==> config.mk <==
export PLATFORM = ihp-sg13g2
export DESIGN_NAME = sine_pwm_sequencer
export DESIGN_NICKNAME = d
export VERILOG_FILES = /design/src/rtl/sine_pwm_sequencer.sv
export SDC_FILE = /design/constraint.sdc
export NUM_CORES = 1
export LEC_CHECK = 0
export BUFFER_PORTS_ARGS = -buffer_cell sg13g2_buf_2
export CAP_MARGIN = 40
export CORE_MARGIN = 20
export CORE_UTILIZATION = 45
export CTS_CLUSTER_SIZE = 8
export DETAILED_ROUTE_END_ITERATION = 12
export SYNTH_ARGS = -nofsm -noshare
export SYNTH_HDL_FRONTEND = slang
export SYNTH_SLANG_ARGS = --single-unit
==> constraint.sdc <==
create_clock -name CLK -period 8.4 [get_ports CLK]
set_input_delay 1.68 -clock CLK [delete_from_list [all_inputs] [get_ports CLK]]
set_output_delay 1.68 -clock CLK [all_outputs]
set_load 0.005 [all_outputs]
==> src/rtl/sine_pwm_sequencer.sv <==
// sine_pwm_sequencer
// Feeds an 8-bit PWM generator with a sine-modulated duty value.
// A prescaler produces the count enable (CE). Every 256 CE ticks form one PWM period.
// At each period boundary a phase accumulator advances by the active step.
// The next duty is then looked up in a quarter-wave sine table.
//
// Optional feature macro: SINE_PWM_AMPL_EN
//   When defined, the block adds an AMPL[7:0] input.
//   The duty is then scaled around mid-scale: D = 128 + floor((sample-128)*AMPL/256).
//
// Ports:
//   CLK        system clock (rising edge)
//   RST        synchronous active-high reset
//   EN         run request (level)
//   STEP       phase increment per PWM period
//   STEP_LD    strobe capturing STEP into the pending step register
//   STEP_ACK   one-cycle acknowledge, the cycle after STEP_LD
//   AMPL       amplitude scale (only with SINE_PWM_AMPL_EN)
//   CE         count enable to the PWM generator
//   D          registered duty to the PWM generator
//   PERIOD_END pulse with the CE that ends a 256-tick period
//   BUSY       high whenever the sequencer is not idle
module sine_pwm_sequencer #(
    parameter int unsigned PRESCALE = 4,
    parameter int unsigned PHASE_W  = 16
) (
    input  logic               CLK,
    input  logic               RST,
    input  logic               EN,
    input  logic [PHASE_W-1:0] STEP,
    input  logic               STEP_LD,
`ifdef SINE_PWM_AMPL_EN
    input  logic [7:0]         AMPL,
`endif
    output logic               STEP_ACK,
    output logic               CE,
    output logic [7:0]         D,
    output logic               PERIOD_END,
    output logic               BUSY
);

    typedef enum logic [1:0] {
        IDLE  = 2'd0,
        RUN   = 2'd1,
        DRAIN = 2'd2
    } state_t;

    localparam logic [15:0] PRE_LAST = 16'(PRESCALE - 1);

    state_t             state_r;
    logic [15:0]        presc_r;
    logic [7:0]         tick_r;
    logic [PHASE_W-1:0] phase_r;
    logic [PHASE_W-1:0] step_active_r;
    logic [PHASE_W-1:0] step_pending_r;
    logic [7:0]         d_r;
    logic               ack_r;

    logic               ce_s;
    logic               pe_s;
    logic [PHASE_W-1:0] phase_next_s;
    logic [7:0]         duty_next_s;

    // T[k] = round(127*sin(pi*k/128)), k = 0..64
    function automatic logic [6:0] quarter_sine(input logic [6:0] k);
        logic [6:0] t;
        case (k)
            7'd0:  t = 7'd0;   7'd1:  t = 7'd3;   7'd2:  t = 7'd6;   7'd3:  t = 7'd9;
            7'd4:  t = 7'd12;  7'd5:  t = 7'd16;  7'd6:  t = 7'd19;  7'd7:  t = 7'd22;
            7'd8:  t = 7'd25;  7'd9:  t = 7'd28;  7'd10: t = 7'd31;  7'd11: t = 7'd34;
            7'd12: t = 7'd37;  7'd13: t = 7'd40;  7'd14: t = 7'd43;  7'd15: t = 7'd46;
            7'd16: t = 7'd49;  7'd17: t = 7'd51;  7'd18: t = 7'd54;  7'd19: t = 7'd57;
            7'd20: t = 7'd60;  7'd21: t = 7'd63;  7'd22: t = 7'd65;  7'd23: t = 7'd68;
            7'd24: t = 7'd71;  7'd25: t = 7'd73;  7'd26: t = 7'd76;  7'd27: t = 7'd78;
            7'd28: t = 7'd81;  7'd29: t = 7'd83;  7'd30: t = 7'd85;  7'd31: t = 7'd88;
            7'd32: t = 7'd90;  7'd33: t = 7'd92;  7'd34: t = 7'd94;  7'd35: t = 7'd96;
            7'd36: t = 7'd98;  7'd37: t = 7'd100; 7'd38: t = 7'd102; 7'd39: t = 7'd104;
            7'd40: t = 7'd106; 7'd41: t = 7'd107; 7'd42: t = 7'd109; 7'd43: t = 7'd111;
            7'd44: t = 7'd112; 7'd45: t = 7'd113; 7'd46: t = 7'd115; 7'd47: t = 7'd116;
            7'd48: t = 7'd117; 7'd49: t = 7'd118; 7'd50: t = 7'd120; 7'd51: t = 7'd121;
            7'd52: t = 7'd122; 7'd53: t = 7'd122; 7'd54: t = 7'd123; 7'd55: t = 7'd124;
            7'd56: t = 7'd125; 7'd57: t = 7'd125; 7'd58: t = 7'd126; 7'd59: t = 7'd126;
            7'd60: t = 7'd126; 7'd61: t = 7'd127; 7'd62: t = 7'd127; 7'd63: t = 7'd127;
            7'd64: t = 7'd127;
            default: t = 7'd0;
        endcase
        return t;
    endfunction

    // Odd quadrants mirror the table index; the upper half of the wave is negated around 128.
    function automatic logic [7:0] sine_sample(input logic [7:0] p);
        logic [6:0] idx;
        logic [6:0] t;
        idx = p[6] ? (7'd64 - {1'b0, p[5:0]}) : {1'b0, p[5:0]};
        t   = quarter_sine(idx);
        return p[7] ? (8'd128 - {1'b0, t}) : (8'd128 + {1'b0, t});
    endfunction

`ifdef SINE_PWM_AMPL_EN
    // Scale the deviation from mid-scale; the arithmetic shift floors toward minus infinity.
    function automatic logic [7:0] scale_duty(input logic [7:0] s, input logic [7:0] a);
        logic signed [8:0]  dev;
        logic signed [17:0] prod;
        logic signed [17:0] res;
        dev  = $signed({1'b0, s}) - 9'sd128;
        prod = 18'(dev) * 18'($signed({1'b0, a}));
        res  = 18'sd128 + (prod >>> 8);
        return res[7:0];
    endfunction
`endif

    assign ce_s         = (state_r != IDLE) && (presc_r == PRE_LAST);
    assign pe_s         = ce_s && (tick_r == 8'hFF);
    assign phase_next_s = phase_r + step_active_r;

    assign CE         = ce_s;
    assign PERIOD_END = pe_s;
    assign BUSY       = (state_r != IDLE);
    assign D          = d_r;
    assign STEP_ACK   = ack_r;

    // Duty for the next period, taken from the advanced phase.
    always_comb begin
        duty_next_s = sine_sample(phase_next_s[PHASE_W-1 -: 8]);
`ifdef SINE_PWM_AMPL_EN
        duty_next_s = scale_duty(duty_next_s, AMPL);
`endif
    end

    // Sequencer FSM with prescaler, tick counter, phase accumulator and step handshake.
    always_ff @(posedge CLK) begin
        if (RST) begin
            state_r        <= IDLE;
            presc_r        <= 16'd0;
            tick_r         <= 8'd0;
            phase_r        <= '0;
            step_active_r  <= '0;
            step_pending_r <= '0;
            d_r            <= 8'd0;
            ack_r          <= 1'b0;
        end else begin
            ack_r <= STEP_LD;
            if (STEP_LD) begin
                step_pending_r <= STEP;
            end
            case (state_r)
                IDLE: begin
                    step_active_r <= step_pending_r;
                    if (EN) begin
                        state_r <= RUN;
                        presc_r <= 16'd0;
                        tick_r  <= 8'd0;
                        phase_r <= '0;
                        d_r     <= 8'd128;
                    end
                end
                RUN, DRAIN: begin
                    presc_r <= (presc_r == PRE_LAST) ? 16'd0 : presc_r + 16'd1;
                    if (ce_s) begin
                        tick_r <= tick_r + 8'd1;
                    end
                    if (state_r == RUN) begin
                        // Boundary in RUN uses the old active step; a same-edge load waits one more period.
                        if (pe_s) begin
                            phase_r       <= phase_next_s;
                            d_r           <= duty_next_s;
                            step_active_r <= step_pending_r;
                        end
                        state_r <= EN ? RUN : DRAIN;
                    end else if (pe_s) begin
                        state_r <= IDLE;
                        d_r     <= 8'd0;
                    end else if (EN) begin
                        state_r <= RUN;
                    end
                end
                default: begin
                    state_r <= IDLE;
                    d_r     <= 8'd0;
                end
            endcase
        end
    end

endmodule
==> results of run 1 <==
[final cells by class]
type | instances | share of cell area
Tie cell | 83 | 0.04456
Multi-Input combinational cell | 730 | 0.5252
Timing Repair Buffer | 103 | 0.05946
Sequential cell | 83 | 0.3008
Clock buffer | 17 | 0.05544
Inverter | 23 | 0.009262
Clock inverter | 13 | 0.005235
[layer usage]
| metal | track usage | vias to the layer above | share of wire | wire (µm) |
|---|---|---|---|---|
| Metal3 | 0.1287 | 219 | 0.45 | 10760 |
| Metal1 | - | 3460 | - | - |
| Metal5 | 0 | - | 0.0016 | 39 |
| Metal4 | 0.0007411 | 6 | 0.045 | 1078 |
| Metal2 | 0.1802 | 3015 | 0.50 | 11890 |
[worst min path at each step]
stage | start | end | slack [ns] | cells after the start
2_1_floorplan | D[1]$_SDFFE_PP0P_ | D[1]$_SDFFE_PP0P_ | 0.27 | 2
3_3_place_gp | D[1]$_SDFFE_PP0P_ | D[1]$_SDFFE_PP0P_ | 0.28 | 2
3_5_place_dp | step_pending_r[11]$_SDFFE_PP0P_ | step_active_r[11]$_SDFFE_PP0P_ | 0.29 | 2
4_1_cts | step_pending_r[2]$_SDFFE_PP0P_ | step_active_r[2]$_SDFFE_PP0P_ | 0.29 | 2
5_1_grt | step_pending_r[2]$_SDFFE_PP0P_ | step_active_r[2]$_SDFFE_PP0P_ | 0.29 | 2
6_report | D[1]$_SDFFE_PP0P_ | D[1]$_SDFFE_PP0P_ | 0.29 | 2
[power by group]
part / switching, mW / internal (mW) / total, mW
Combinational: 0.0528 / 0.0262 / 0.0791
Clock: 0.128 / 0.289 / 0.418
Sequential: 0.00449 / 0.545 / 0.550
Total: 0.186 / 0.861 / 1.05
[metrics by stage]
stage               power [mW]  hold slack [ns]    util  setup slack (ns)  std cells
CTS                      1.054           0.2902  0.5202             4.478       1052
floorplan               0.6125           0.2702       -             5.655       1010
finish                   1.047           0.2864  0.5202             4.426       1052
detailed placement      0.6319           0.2855  0.4886             4.512       1022
global placement        0.6314           0.2757  0.4886             4.666       1022
global route             1.081           0.2868  0.5202             4.154       1052
[worst min-delay path, cell delays in order, from the launching register on]
cell and delay (ns):
dfrbpq_1 0.18, nand2_1 0.04, o21ai_1 0.04
[state kept, by name, summed over array words and instances, names as in the netlist]
name            count
D                   8
state_r             2
tick_r              8
presc_r            16
phase_r            16
STEP_ACK            1
step_pending_r     16
step_active_r      16
[synth_stat cells, drive strengths merged (8+ instances only)]
library cell	instances	area share
a21oi	105	0.079
a22oi	31	0.028
inv	23	0.010
nand4	16	0.014
nor3	25	0.019
xnor2	21	0.025
and4	8	0.0096
o21ai	81	0.061
buf	91	0.067
nand2	123	0.074
nor2	90	0.055
a21o	9	0.0094
or3	8	0.0084
dfrbpq	83	0.34
a221oi	24	0.029
mux2	13	0.019
and2	25	0.019
nor4	13	0.013
or2	11	0.0082
xor2	22	0.026
nand3	47	0.035
nand2b	24	0.018
and3	9	0.0094
nand3b	11	0.012
[cells by family after synthesis]
group,Yosys count,synth area share
muxes,13,0.01947
DFF,83,0.3357
xor gates and xnor gates,43,0.05153
AOI/OAI and AO/OA,250,0.2057
buffers and inverters,114,0.07760
other,1,0.0005992
and+or+nand+nor,424,0.3093
==> flow_summary_export.csv, run 1 <==
group,metric,value,unit
layout,syn2layout_area_growth,11.59,%
worst_hold_path,hold_path_class,"flop to flop",
placed_design,port-buffer-count,31,
grt,grt_pass1_vias,6717,
cts,cts-hold-fix-buffers,0,
critical_path,reg2reg_slack,4.43,ns
cts,clkTransAtPathRegs,0.03,ns
pwr,leakagePower,826.8,nW
layout,multi_input_area,0.007100,mm²
layout,antenna_cells,0,
logic_synthesis,synthesis.area_per_instance,13.05,µm²
layout,drive_gt1_frac,0.05513,
critical_path,crit_path_max_fanout,8,
grt,grt_pass1_wl,38710,µm
critical_path,startpoint,"step_active_r[2]$_SDFFE_PP0P_",
placed_design,gp_congestion,0.5315,
critical_path,path_delay_family,"compound AO/OA/AOI/OAI gates",
floorplan,io_pins,32,
critical_path,crit_required,8.55,ns
floorplan,core_area,0.02599,mm²
floorplan,die_y,204.1,µm
cts,cts_setup_buffers,0,
cts,htree_levels,4,
critical_path,worstSetupPathDepth,16,
floorplan,die_w,204.1,µm
drt,wl_per_cell,22.59,µm
layout,nets,1061,
status,status,"finished with violations",
cts,cts_tree,"built",
cts,cts_buffer_depth,2,
timing,fin_crit,3.974,ns
layout,regArea,0.004066,mm²
drt,vias,6700,
drt,ant_nets,0,
floorplan,initial_core_util,0.4661,
layout,fillCellCount,1551,
timing,setup_tns,0,ns
logic_synthesis,ys.flop_type,"dfrbpq_1",
drt,routed_wl,23770,µm
timing,fmax,0.2517,GHz
placed_design,place_area,0.01270,mm²
logic_synthesis,synth_cells,928,
logic_synthesis,syn_area,0.01211,mm²
grt,antenna_found_initial,0,
cts,cts-resized-gates,0,
critical_path,slowest_stage,"a221oi_1",
flow_run,maxCapViolCount,0,
layout,layout_common_cells,"nand2_1 (121), a21oi_1 (104), nor2_1 (86), dfrbpq_1 (83), tiehi (83)",
layout,layout_commonest_cell,"nand2_1",
critical_path,r2r-end,"D[7]$_SDFFE_PP0P_",
timing,relSlewSlack,0.6985,
cts,cts_buffers,17,
pwr,power_density,77.47,mW/mm²
logic_synthesis,ys_seq_area_frac,0.3357,
timing,timing_worst_slew_pin_value,0.7559,ns
timing,drv_fanout,1,
critical_path,cp_common_cell,"a221oi_1",
critical_path,reg2regPathDepth,16,
critical_path,endpoint_kind,"flop",
critical_path,cp.arrival,4.12,ns
drt,drtIter0Drc,386,
drt,firstDrtPassIters,4,
drt,drcViolationCount,0,
floorplan,tap_cells,0,
placed_design,dpl.hpwl,18540,µm
timing,setup_viol,0,
cts,clk_latency,0.30,ns
timing,clock_skew,0.009352,ns
critical_path,crit_buf_inv,2,
grt,grt_max_degree,17,
layout,final_area,0.01352,mm²
critical_path,cp-start-kind,"flop",
status,failed_checks,"max-fanout violations",
cts,clkSinkCount,83,
floorplan,rows,42,
floorplan,die-area,0.04164,mm²
cts,root_buffer,"buf_8",
timing,final.period_utilization,0.4731,
pwr,vdd_ir_drop_max,3.110,mV
critical_path,r2r-start,"step_active_r[2]$_SDFFE_PP0P_",
critical_path,critPathCapture,"D[7]$_SDFFE_PP0P_",
critical_path,critPathMaxStageDelay,0.52,ns
critical_path,path_cells,"nand2_1 > a221oi_1 > or4_1 > a221oi_1 > buf_1 > o21ai_1 > a21oi_1 > xor2_1 > buf_1 > nand3_1 > a221oi_1 > a221oi_1 > nor4_2 > nand3_1 > or3_1 > a221oi_1",
grt,grt.total_usage,0.07602,
grt,grt_overflow_total,0,
logic_synthesis,yosys_register_bits,83,
timing,rsz0062_at_grt,"false",
logic_synthesis,synth.distinct_cells,35,
critical_path,path_class,"flop to flop",
logic_synthesis,yosys_warnings,1,
timing,slew_violations,0,
drt,via_per_inst,6.369,
timing,hold_violations,0,
Power figures use the tool's default switching activity.
==> run 2: changes to the inputs <==
ABC_AREA = 1   (was unset)
clock period = 4 ns   (was 8.4 ns; I/O delays follow)
==> run 2 against run 1 <==
The flow still finishes with violations (max-fanout violations). Count of clock-buffer cells in the layout is the same. Design area is 18% lower. Non-clock buffer count fell by 38. Sequential cell count is the same. Synthesized area down 23%. Global-route usage decreased by 1.1 points. Critical path type unchanged. Largest cell class unchanged.
==> flow_summary_export.csv, run 2 <==
group,metric,value,unit
status,status,"finished with violations",
status,failed_checks,"max-fanout violations",
critical_path,reg2regPathDepth,30,
pwr,power_density,210.3,mW/mm²
drt,metal3WireLength,7067,µm
logic_synthesis,synthesis.area_per_instance,13.02,µm²
floorplan,rows,37,
layout,layout_common_cells,"nand2_1 (150), inv_1 (113), a21oi_1 (88), dfrbpq_1 (83), tiehi (83)",
floorplan,tap_cells,0,
cts,clk_latency,0.29,ns
timing,fmax,0.2982,GHz
critical_path,slowest_stage,"xnor2_1",
cts,cts_tree,"built",
drt,firstDrtPassIters,4,
grt,grt_overflow_total,0,
timing,setup_tns,0,ns
placed_design,gp_congestion,0.4945,
timing,hold_violations,0,
floorplan,io_pins,32,
placed_design,dpl.hpwl,12280,µm
timing,final.period_utilization,0.8383,
logic_synthesis,synth.distinct_cells,31,
drt,drcViolationCount,0,
logic_synthesis,syn_area,0.009373,mm²
logic_synthesis,yosys.area_share.simple,0.2805,
timing,drv_fanout,1,
critical_path,reg2reg_slack,0.65,ns
logic_synthesis,ys_seq_area_frac,0.4338,
critical_path,r2r-start,"phase_r[0]$_SDFFE_PP0P_",
critical_path,path_class,"flop to flop",
critical_path,cp-start-kind,"flop",
cts,cts-resized-gates,0,
critical_path,crit_path_max_fanout,8,
critical_path,r2r-end,"D[5]$_SDFFE_PP0P_",
timing,relSlewSlack,0.8146,
logic_synthesis,netlist.area_leader.share,0.4338,
worst_hold_path,hold_path_class,"flop to flop",
layout,drive_gt1_frac,0.09540,
floorplan,initial_core_util,0.4654,
logic_synthesis,netlist_top_cells_count,"nand2_1 (150), inv_1 (100), a21oi_1 (88)",
logic_synthesis,synth_comb_area_leader,"simple AND/OR/NAND/NOR gates",
drt,routed_wl,15510,µm
worst_hold_path,holdPathStages,2,
grt,antenna_found_initial,0,
critical_path,crit_required,4.16,ns
critical_path,cp.arrival,3.52,ns
floorplan,core_area,0.02014,mm²
timing,clock_skew,0.004249,ns
logic_synthesis,synthXorXnorAreaFrac,0.03097,
grt,grt_pass1_wl,26320,µm
logic_synthesis,synth.most_common_cell,"nand2_1",
cts,htree_levels,4,
pwr,leakagePower,610.3,nW
cts,cts_buffers,17,
logic_synthesis,yosysTopAreaCell,"dfrbpq_1",
layout,nets,879,
cts,clkSinkCount,83,
layout,fin_cells,870,
critical_path,endpoint_kind,"flop",
critical_path,cp_common_cell,"nand2_2",
logic_synthesis,synth_compound_area_frac,0.1676,
timing,rsz0062_at_grt,"false",
drt,wl_metal2,7943,µm
logic_synthesis,yosys_warnings,1,
layout,layout_commonest_cell,"nand2_1",
timing,setup_viol,0,
cts,clkTransAtPathRegs,0.03,ns
logic_synthesis,ys.flop_type,"dfrbpq_1",
layout,antenna_cells,0,
worst_hold_path,worstHoldStart,"tick_r[1]$_SDFFE_PP0P_",
logic_synthesis,synth_cells,720,
drt,wl_per_cell,17.82,µm
worst_hold_path,holdPathEnd,"tick_r[1]$_SDFFE_PP0P_",
timing,slew_violations,0,
timing,timing_worst_slew_pin_value,0.4648,ns
cts,cts_setup_buffers,0,
pwr,power.total,2.330,mW
drt,via_per_inst,5.347,
floorplan,die_w,184.3,µm
floorplan,die-area,0.03398,mm²
timing,fin_crit,3.353,ns
logic_synthesis,yosys_register_bits,83,
placed_design,port-buffer-count,31,
drt,ant_nets,0,
logic_synthesis,synth_area_leaders,"dfrbpq_1 (43%), nand2_1 (12%), a21oi_1 (8.5%), o21ai_1 (5.9%), inv_1 (5.8%)",
drt,drtIter0Drc,202,
grt,grt_pass1_vias,4697,
pwr,vdd_ir_drop_max,3.410,mV
placed_design,dp_cells,840,
floorplan,die_y,184.3,µm
layout,syn2layout_area_growth,18.18,%
drt,vias,4652,
grt,grt_max_degree,17,
critical_path,critPathMaxStageDelay,0.24,ns
cts,root_buffer,"buf_8",
logic_synthesis,muxShareOfSynthArea,0,
cts,cts_buffer_depth,2,
grt,grt.total_usage,0.06532,
cts,cts-hold-fix-buffers,0,
flow_run,maxCapViolCount,0,
drt,wl_metal4,496,µm
==> run 2: changes by cell type in the layout (fill, tap and decap cells not counted), sizes merged, moves of 20 or more <==
cell | before | now
buf | 120 | 82
nor2 | 90 | 65
a22oi | 31 | 6
o21ai | 81 | 61
and2 | 25 | 1
nand2 | 123 | 173
inv | 36 | 116
==> run 2: report_power, final <==
group | switching [mW] | internal (mW) | total, mW
registers | 0.0129 | 1.16 | 1.17
clock network | 0.275 | 0.608 | 0.884
logic | 0.184 | 0.0902 | 0.274
==> run 2: through the flow <==
step / setup slack (ns) / utilization / area, µm² / hold WS [ns]
floorplan: 1.354 / - / 9968 / 0.2646
global placement: 0.8479 / 0.5093 / 10260 / 0.2787
detailed placement: 0.6830 / 0.5093 / 10260 / 0.2911
CTS: 0.6626 / 0.5500 / 11080 / 0.2986
global route: 0.2079 / 0.5500 / 11080 / 0.3234
finish: 0.6468 / 0.5500 / 11080 / 0.2920
==> run 2: cells by family after synthesis <==
kind of cell | after synthesis
and+or+nand+nor | 320
AOI/OAI and AO/OA | 166
buffers and inverters | 130
DFF | 83
xor gates and xnor gates | 20
other | 1
==> run 2: layout make-up <==
class | instances | area [µm²]
Tie cell | 83 | 602.4
Clock buffer | 17 | 749.3
Multi-Input combinational cell | 506 | 4491
Inverter | 103 | 569.7
Sequential cell | 83 | 4066
Fill cell | 1182 | 9063
Clock inverter | 13 | 70.76
Timing Repair Buffer | 65 | 528.0
==> run 2: worst max-delay path by stage <==
stage | slack (ns) | cells past startpoint | to | start
2_1_floorplan | 1.35 | 36 | D[5]$_SDFFE_PP0P_ | phase_r[0]$_SDFFE_PP0P_
3_3_place_gp | 0.85 | 38 | D[5]$_SDFFE_PP0P_ | phase_r[0]$_SDFFE_PP0P_
3_5_place_dp | 0.68 | 30 | D[5]$_SDFFE_PP0P_ | phase_r[0]$_SDFFE_PP0P_
4_1_cts | 0.66 | 30 | D[5]$_SDFFE_PP0P_ | phase_r[0]$_SDFFE_PP0P_
5_1_grt | 0.21 | 38 | D[5]$_SDFFE_PP0P_ | phase_r[0]$_SDFFE_PP0P_
6_report | 0.65 | 30 | D[5]$_SDFFE_PP0P_ | phase_r[0]$_SDFFE_PP0P_
==> run 2: worst max-delay path: cells and delay by family, from the launching register on <==
kind / cells / cell delay, ns
AO/OA/AOI/OAI: 5 / 0.49
flip-flops: 1 / 0.19
AND/OR/NAND/NOR: 21 / 1.71
XOR/XNOR: 2 / 0.43
buffers and inverters: 2 / 0.38
==> run 2: metal layers <==
metal	part of all wire	vias to the layer above	GRT usage
Metal1	-	2592	-
Metal2	0.51	1973	0.1591
Metal3	0.46	87	0.1079
Metal4	0.032	0	0
Metal5	0	-	0
==> run 3: changes to the inputs <==
clock period = 3.4 ns   (was 4 ns; I/O delays follow)
==> run 3 against run 2 <==
The flow still finishes with violations (max-fanout violations). Via count rose by 1.8%. Clock power rose by 18%. Die area did not move. Largest power group unchanged.
==> flow_summary_export.csv, run 3 (same netlist as run 2, synthesis figures left out) <==
group,metric,value,unit
status,status,"finished with violations",
status,failed_checks,"max-fanout violations",
timing,final.period_utilization,0.8967,
layout,post-route-util,0.5573,
cts,cts_buffers,17,
drt,routed.top_layer,"Metal4",
placed_design,dpl.hpwl,12180,µm
critical_path,crit_path_max_fanout,8,
cts,clk_latency,0.29,ns
placed_design,dp_slack,0.2009,ns
timing,timing_worst_slew_pin_value,0.4112,ns
critical_path,startpoint,"phase_r[0]$_SDFFE_PP0P_",
timing,clock_skew,0.006398,ns
timing,fin_crit,3.049,ns
cts,root_buffer,"buf_8",
layout,multi_input_area,0.004494,mm²
grt,grt_pass1_vias,4730,
critical_path,critPathMaxStageDelay,0.20,ns
grt,grt.total_usage,0.06494,
drt,wl_metal4,348,µm
critical_path,path_class,"flop to flop",
floorplan,initial_core_util,0.4654,
critical_path,slowest_stage,"dfrbpq_1",
layout,antenna_cells,0,
pwr,power_density,245.4,mW/mm²
timing,fmax,0.3280,GHz
cts,clkSinkCount,83,
floorplan,die-area,0.03398,mm²
drt,firstDrtPassIters,4,
timing,setup_tns,0,ns
flow_run,maxCapViolCount,0,
cts,cts_tree,"built",
timing,worst_slack,0.3511,ns
critical_path,cp_common_cell,"nand2_2",
timing,slew_violations,0,
grt,antenna_found_initial,0,
cts,cts_buffer_depth,2,
floorplan,rows,37,
pwr,leakagePower,602.6,nW
floorplan,core_area,0.02014,mm²
grt,grt_pass1_wl,26630,µm
placed_design,port-buffer-count,31,
drt,vias,4737,
layout,fillCellCount,1182,
drt,wl_metal2,8336,µm
drt,via_per_inst,5.347,
drt,drcViolationCount,0,
drt,ant_nets,0,
drt,wl_per_cell,17.89,µm
critical_path,cp.arrival,3.21,ns
worst_hold_path,worstHoldStart,"tick_r[1]$_SDFFE_PP0P_",
timing,drv_fanout,1,
floorplan,tap_cells,0,
layout,layout_common_cells,"nand2_1 (149), inv_1 (113), a21oi_1 (88), dfrbpq_1 (83), tiehi (83)",
grt,grt_max_degree,17,
critical_path,endpoint_kind,"flop",
layout,syn2layout_area_growth,19.74,%
pwr,power.total,2.755,mW
critical_path,r2r-start,"phase_r[0]$_SDFFE_PP0P_",
critical_path,r2r-end,"D[5]$_SDFFE_PP0P_",
floorplan,io_pins,32,
critical_path,cp-start-kind,"flop",
timing,relSlewSlack,0.8360,
layout,regArea,0.004066,mm²
cts,clkTransAtPathRegs,0.03,ns
worst_hold_path,holdPathEnd,"tick_r[1]$_SDFFE_PP0P_",
layout,nets,895,
critical_path,crit_required,3.56,ns
grt,grt_overflow_total,0,
layout,drive_gt1_frac,0.1027,
drt,routed_wl,15850,µm
cts,htree_levels,4,
worst_hold_path,hold_path_class,"flop to flop",
pwr,vdd_ir_drop_max,6.133,mV
floorplan,die_w,184.3,µm
drt,metal3WireLength,7168,µm
timing,hold_violations,0,
timing,setup_viol,0,
placed_design,gp_congestion,0.4992,
critical_path,reg2reg_slack,0.35,ns
drt,drtIter0Drc,225,
floorplan,die_y,184.3,µm
worst_hold_path,holdPathStages,2,
critical_path,reg2regPathDepth,29,
layout,layout_commonest_cell,"nand2_1",
cts,cts-hold-fix-buffers,0,
[run 3: cell count changes in the layout (fill, tap and decap cells not counted), sizes merged]
cell | previous run | this run
buf | 82 | 98
[run 3: final cells by class]
class / count / area share
multi-input combinational: 506 / 0.4004
clock inverter: 13 / 0.006305
timing repair buffer: 81 / 0.05981
inverter: 103 / 0.05076
sequential: 83 / 0.3623
tie: 83 / 0.05367
clock buffer: 17 / 0.06676
[run 3: power breakdown]
group          total [mW]  internal (mW)  switching [mW]
clock                1.04          0.715           0.321
combinational       0.340          0.118           0.221
sequential           1.38           1.36          0.0150
total                2.75           2.20           0.557
[run 3: what timing repair did]
action | 4_1_cts | 5_1_grt
setup endpoints to repair | 0 | 7
gates resized for setup | 0 | 4
setup buffers | 0 | 15
endpoints found under the hold margin | 0 | 0
[run 3: layer usage]
layer,GRT usage,vias to the layer above
Metal4,0,0
Metal3,0.1090,80
Metal2,0.1559,2035
Metal5,0,-
Metal1,-,2622
[run 3: worst max-delay path by stage]
stage | end | slack (ns) | cells after the start
finish | D[5]$_SDFFE_PP0P_ | 0.35 | 29
global route | D[6]$_SDFFE_PP0P_ | -0.005 | 40
CTS | D[5]$_SDFFE_PP0P_ | 0.19 | 38
detailed placement | D[5]$_SDFFE_PP0P_ | 0.20 | 38
global placement | D[5]$_SDFFE_PP0P_ | 0.29 | 37
floorplan | D[5]$_SDFFE_PP0P_ | 0.75 | 36
[run 3: critical path: cells and delay by family, from the launching register on]
kind            cells  cell delay, ns
buf+inv             1            0.19
simple gates       21            1.66
compound gates      5            0.48
flops               1            0.20
xor+xnor            2            0.40
[run 3: through the flow]
stage / instances / cell area, µm² / hold slack (ns)
floorplan: 802 / 9968 / 0.2646
global placement: 841 / 10270 / 0.2762
detailed placement: 841 / 10270 / 0.2889
CTS: 871 / 11090 / 0.2975
global route: 886 / 11220 / 0.3211
finish: 886 / 11220 / 0.2898
